===== src/rtl/load_store_unit.sv =====
// load_store_unit: memory-access stage of the multi-cycle RV32I core.
// Runs one byte/halfword/word load or store over a word-wide req/ack bus,
// returns an extended load value and reports alignment faults and timeouts.
module load_store_unit #(
   parameter int TIMEOUT_CYCLES = 255,
   parameter int CNT_W          = 8
) (
   input  logic        clk_i,
   input  logic        rst_i,
   input  logic        start_i,
   input  logic        is_store_i,
   input  logic [2:0]  funct3_i,
   input  logic [31:0] address_i,
   input  logic [31:0] store_data_i,
   output logic        mem_req_o,
   output logic        mem_we_o,
   output logic [31:0] mem_addr_o,
   output logic [31:0] mem_wdata_o,
   output logic [3:0]  mem_wstrb_o,
   input  logic        mem_ack_i,
   input  logic [31:0] mem_rdata_i,
   output logic [31:0] load_data_o,
   output logic        done_o,
   output logic        busy_o,
   output logic        misaligned_o,
   output logic        bus_err_o
);

   typedef enum logic [1:0] {
      IDLE = 2'd0,
      REQ  = 2'd1,
      DONE = 2'd2
   } state_t;

   state_t            r_state;
   logic [31:0]       r_addr;
   logic [2:0]        r_funct3;
   logic              r_isStore;
   logic [31:0]       r_wdata;
   logic [3:0]        r_wstrb;
   logic [CNT_W-1:0]  r_cnt;
   logic [31:0]       r_loadData;
   logic              r_misaligned;
   logic              r_busErr;

   logic              w_fault;
   logic [31:0]       w_wdata;
   logic [3:0]        w_wstrb;
   logic [7:0]        w_byte;
   logic [15:0]       w_half;
   logic [31:0]       w_loadExt;
   logic [CNT_W-1:0]  w_cntNext;
   logic              w_timeout;

   // Decode the incoming request: legality/alignment, and the replicated
   // store data with its byte-lane strobes (strobes stay 0 for loads).
   always_comb begin
      w_fault = 1'b0;
      w_wdata = store_data_i;
      w_wstrb = 4'b0000;
      case (funct3_i)
         3'b000: begin
            if (is_store_i) begin
               w_wdata = {4{store_data_i[7:0]}};
               w_wstrb = 4'b0001 << address_i[1:0];
            end
         end
         3'b001: begin
            w_fault = address_i[0];
            if (is_store_i) begin
               w_wdata = {2{store_data_i[15:0]}};
               w_wstrb = address_i[1] ? 4'b1100 : 4'b0011;
            end
         end
         3'b010: begin
            w_fault = |address_i[1:0];
            if (is_store_i) begin
               w_wstrb = 4'b1111;
            end
         end
         3'b100:  w_fault = is_store_i;
         3'b101:  w_fault = is_store_i | address_i[0];
         default: w_fault = 1'b1;
      endcase
   end

   // Pick the addressed byte/halfword out of the read word and extend it.
   always_comb begin
      case (r_addr[1:0])
         2'd0:    w_byte = mem_rdata_i[7:0];
         2'd1:    w_byte = mem_rdata_i[15:8];
         2'd2:    w_byte = mem_rdata_i[23:16];
         default: w_byte = mem_rdata_i[31:24];
      endcase
      w_half = r_addr[1] ? mem_rdata_i[31:16] : mem_rdata_i[15:0];
      case (r_funct3)
         3'b000:  w_loadExt = {{24{w_byte[7]}}, w_byte};
         3'b001:  w_loadExt = {{16{w_half[15]}}, w_half};
         3'b100:  w_loadExt = {24'd0, w_byte};
         3'b101:  w_loadExt = {16'd0, w_half};
         default: w_loadExt = mem_rdata_i;
      endcase
   end

   assign w_cntNext = r_cnt + CNT_W'(1);
   assign w_timeout = (w_cntNext == CNT_W'(TIMEOUT_CYCLES));

   // Access sequencer: latch the request, wait for ack or timeout, then
   // present a single-cycle completion with its fault qualifiers.
   always_ff @(posedge clk_i) begin
      if (rst_i) begin
         r_state      <= IDLE;
         r_addr       <= 32'd0;
         r_funct3     <= 3'd0;
         r_isStore    <= 1'b0;
         r_wdata      <= 32'd0;
         r_wstrb      <= 4'd0;
         r_cnt        <= '0;
         r_loadData   <= 32'd0;
         r_misaligned <= 1'b0;
         r_busErr     <= 1'b0;
      end else begin
         case (r_state)
            IDLE: begin
               r_misaligned <= 1'b0;
               r_busErr     <= 1'b0;
               r_cnt        <= '0;
               if (start_i) begin
                  r_addr    <= address_i;
                  r_funct3  <= funct3_i;
                  r_isStore <= is_store_i;
                  r_wdata   <= w_wdata;
                  r_wstrb   <= w_wstrb;
                  if (w_fault) begin
                     r_misaligned <= 1'b1;
                     r_state      <= DONE;
                  end else begin
                     r_state <= REQ;
                  end
               end
            end
            REQ: begin
               if (mem_ack_i) begin
                  if (!r_isStore) begin
                     r_loadData <= w_loadExt;
                  end
                  r_cnt   <= '0;
                  r_state <= DONE;
               end else if (w_timeout) begin
                  r_busErr <= 1'b1;
                  r_cnt    <= '0;
                  r_state  <= DONE;
               end else begin
                  r_cnt <= w_cntNext;
               end
            end
            DONE: begin
               r_misaligned <= 1'b0;
               r_busErr     <= 1'b0;
               r_state      <= IDLE;
            end
            default: r_state <= IDLE;
         endcase
      end
   end

   assign mem_req_o    = (r_state == REQ);
   assign mem_we_o     = (r_state == REQ) & r_isStore;
   assign mem_wstrb_o  = (r_state == REQ) ? r_wstrb : 4'b0000;
   assign mem_addr_o   = {r_addr[31:2], 2'b00};
   assign mem_wdata_o  = r_wdata;
   assign load_data_o  = r_loadData;
   assign done_o       = (r_state == DONE);
   assign busy_o       = (r_state != IDLE);
   assign misaligned_o = (r_state == DONE) & r_misaligned;
   assign bus_err_o    = (r_state == DONE) & r_busErr;

endmodule


===== config.mk =====
export PLATFORM = asap7
export DESIGN_NAME = load_store_unit
export DESIGN_NICKNAME = d
export VERILOG_FILES = /design/src/rtl/load_store_unit.sv
export SDC_FILE = /design/constraint.sdc
export NUM_CORES = 1
export LEC_CHECK = 0
export BUFFER_PORTS_ARGS = -buffer_cell BUFx2_ASAP7_75t_R
export CORE_UTILIZATION = 40
export CORNER = BC
export CTS_CLUSTER_DIAMETER = 10
export DETAILED_ROUTE_END_ITERATION = 16
export PLACE_DENSITY = 0.64
export SYNTH_ARGS = -nofsm -noshare
export SYNTH_HDL_FRONTEND = slang
export SYNTH_SLANG_ARGS = --single-unit
export TNS_END_PERCENT = 1

===== constraint.sdc =====
# times in ps, capacitances in fF
create_clock -name clk_i -period 180 [get_ports clk_i]
set_input_delay 9 -clock clk_i [delete_from_list [all_inputs] [get_ports clk_i]]
set_output_delay 9 -clock clk_i [all_outputs]
set_load 0.5 [all_outputs]

==> results.toml <==
[worst_setup_path]
crit_arrival_ps = 236
cp-start-kind = "flip-flop"
critPathKind = "flip-flop to flip-flop"
worstPathMaxFanout = 8
cp.required_ps = 235
crit_path_end_kind = "flip-flop"

[sta]
slew_violations = 0
rsz0062_at_grt = "yes"
hold_violations = 0
period_share_pct = 100
fin_ws_ps = -0.824
worst_slew_pin_slew_ps = 88.4
fin_crit_ps = 181
max_freq_ghz = 5.53
setup_viol_count_final = 1
slew_headroom_pct = 72.4
fin_setup_tns_ps = -0.824
skew_ps = 3.48

[clock_tree]
numCtsBuffers = 17
path_clk_slew_ps = 11
cts.sink_count = 116
cts_root_buffer = "BUFx4"
htree_levels = 4
insertion_delay_ps = 61
cts_tree = "built"
clock_path_buffers = 2

[cells_and_area]
fillers = 1160
area_growth_pct = 41.0
mostFrequentLayoutCell = "BUFx2"
antenna_cells = 0
mostFrequentLayoutCells = "BUFx2 (428), INVx1 (130), DFFHQNx1 (115), OA211x2 (84), NAND2x1 (53)"
drive_gt1_share_pct = 61.7
nNetsFinal = 1261
utilization_pct = 57.7

[routing]
wl_per_cell_microns = 1.95
vias = 8441
viasPerCell = 6.61
wirelength_microns = 2480
drt_iter0_markers = 181
antenna_left = 0
drc = 0
dr.pass1.iters = 4

[yosys]
synth_cell_types = 34
yosys.area_share.simple_pct = 18.1
avgSynthCellArea_sq_um = 0.121
synthAdderAreaFrac_pct = 0
syn_inst = 757
async_flop_share_pct = 0
ys_seq_area_share_pct = 36.8
synth_compound_area_share_pct = 30.4
synth_warnings = 1
synthFlopType = "DFFHQNx1"
yosys.area_share.xor_xnor_pct = 0.523
syn_area_sq_um = 91.9
synth-seq-cells = 116
yosysTopAreaCell = "DFFHQNx1"
synth_comb_area_leader = "compound AO/OA/AOI/OAI gates"
yosys.area.top_type_share_pct = 36.8
synth_area_leaders = "DFFHQNx1 (37%), OA211x2 (11%), INVx1 (6.3%)"

[worst_hold_path]
worstHoldPathType = "input port to flip-flop"

[job]
max_cap_violations = 0

[power]
p_total_w = 0.00301
p_leak_nw = 81.6
powerDensity_nw_per_um2 = 23200
vdd_ir_drop_max_uv = 7570

[placed_design]
portBuffers = 207
gp_congestion = 0.563
hpwlAfterDp_microns = 1640

[grt]
track_usage_pct = 10.1
grt_max_degree = 59
grt_pass1_wl_microns = 3880
grt_pass1_vias = 7979
overflow = 0

[die]
rows = 55
core_area_sq_um = 225
initial_core_util_pct = 40.9
die_w_microns = 17.2
dieArea_sq_um = 294
ios = 210
die_h_microns = 17.2

[status]
outcome = "finished with violations"
violations = "negative setup slack"
==> stage by stage <==
step	instance area, sq um	hold WS (ps)	worst slack (ps)	instances
floorplan	92.0	4.81	10.1	758
global placement	108	27.5	1.93	1027
detailed placement	108	27.5	-0.782	1027
CTS	129	-21.3	0.0730	1268
global route	130	0.404	-3.92	1277
finish	130	1.80	-0.824	1277
==> cell families (layout without fill, tap and decap cells) <==
group | count (synthesis) | in the layout
AO/OA/AOI/OAI | 231 | 231
XOR/XNOR | 3 | 3
buffers and inverters | 225 | 634
flip-flops | 116 | 116
other | 1 | 2
AND/OR/NAND/NOR | 181 | 181
==> registers in the layout (all words and copies together), names as in the netlist <==
name,cells
r_funct3,3
r_cnt,8
r_addr,32
load_data_o,32
r_wstrb,4
r_isStore,1
mem_wdata_o,32
r_state,2
r_misaligned,1
r_busErr,1
==> Yosys cell counts, types with 2 or more instances <==
library cell and n:
INVx1 132, DFFHQNx1 116, OA211x2 84, BUFx2 78, NAND2x1 55, OA21x2 47
AO21x1 46, AND2x2 30, OR2x2 30, AND3x1 16, AO221x1 16, AOI211x1 14
OR4x1 13, OR5x1 11, NOR2x1 9, AND4x1 8, BUFx3 8, AO31x2 7
OA31x2 7, OR3x1 7, BUFx6f 5, OAI21x1 3, AO22x1 2, INVx2 2
XOR2x2 2
==> routing by layer <==
layer	global-route usage [%]	up-vias	routed length, microns
M7	0	-	0
M6	0	0	0
M5	3.16	0	95
M4	4.24	122	281
M3	19.0	611	1140
M2	22.9	4372	966
M1	-	3336	-
==> worst paths after layout <==
check	depth (start not counted)	from	slack [ps]	end
worst min-delay path	6	store_data_i[22]	2	mem_wdata_o[22]
worst max register to register	6	r_state[1]	-0.8	load_data_o[7]
worst min register to register	1	mem_wdata_o[20]	41	mem_wdata_o[20]
worst max-delay path	6	r_state[1]	-0.8	load_data_o[7]
==> critical path: stages (launching register included) <==
cell      delay [ps]
DFFHQNx1          44
INVx2              8
OR4x2             40
BUFx4f            23
AO221x1           23
OA211x2           21
BUFx2             14
==> power by group <==
group	total [W]	switching (W)	internal, W
clock	0.00119	0.000406	0.000780
combinational	0.000716	0.000313	0.000403
sequential	0.00110	0.0000345	0.00107
==> cell type report <==
| type | count | area, sq um | share of cell area, % |
|---|---|---|---|
| clock buffer | 28 | 5.15 | 3.97 |
| clock inverter | 1 | 0.0729 | 0.0562 |
| inverter | 134 | 5.95 | 4.59 |
| multi-input combinational | 415 | 45.3 | 34.9 |
| sequential | 116 | 33.8 | 26.1 |
| tap | 110 | 3.21 | 2.47 |
| tie | 2 | 0.0875 | 0.0675 |
| timing repair buffer | 471 | 36.0 | 27.8 |
==> repair_timing <==
item | 4_1_cts | 5_1_grt
hold buffers | 212 | 9
setup buffers | 1 | 0
endpoints found under the hold margin | 106 | 7
pin swaps | 1 | 2
setup endpoints to repair | 6 | 36
gates resized for setup | 8 | 11
Power figures use the tool's default switching activity.
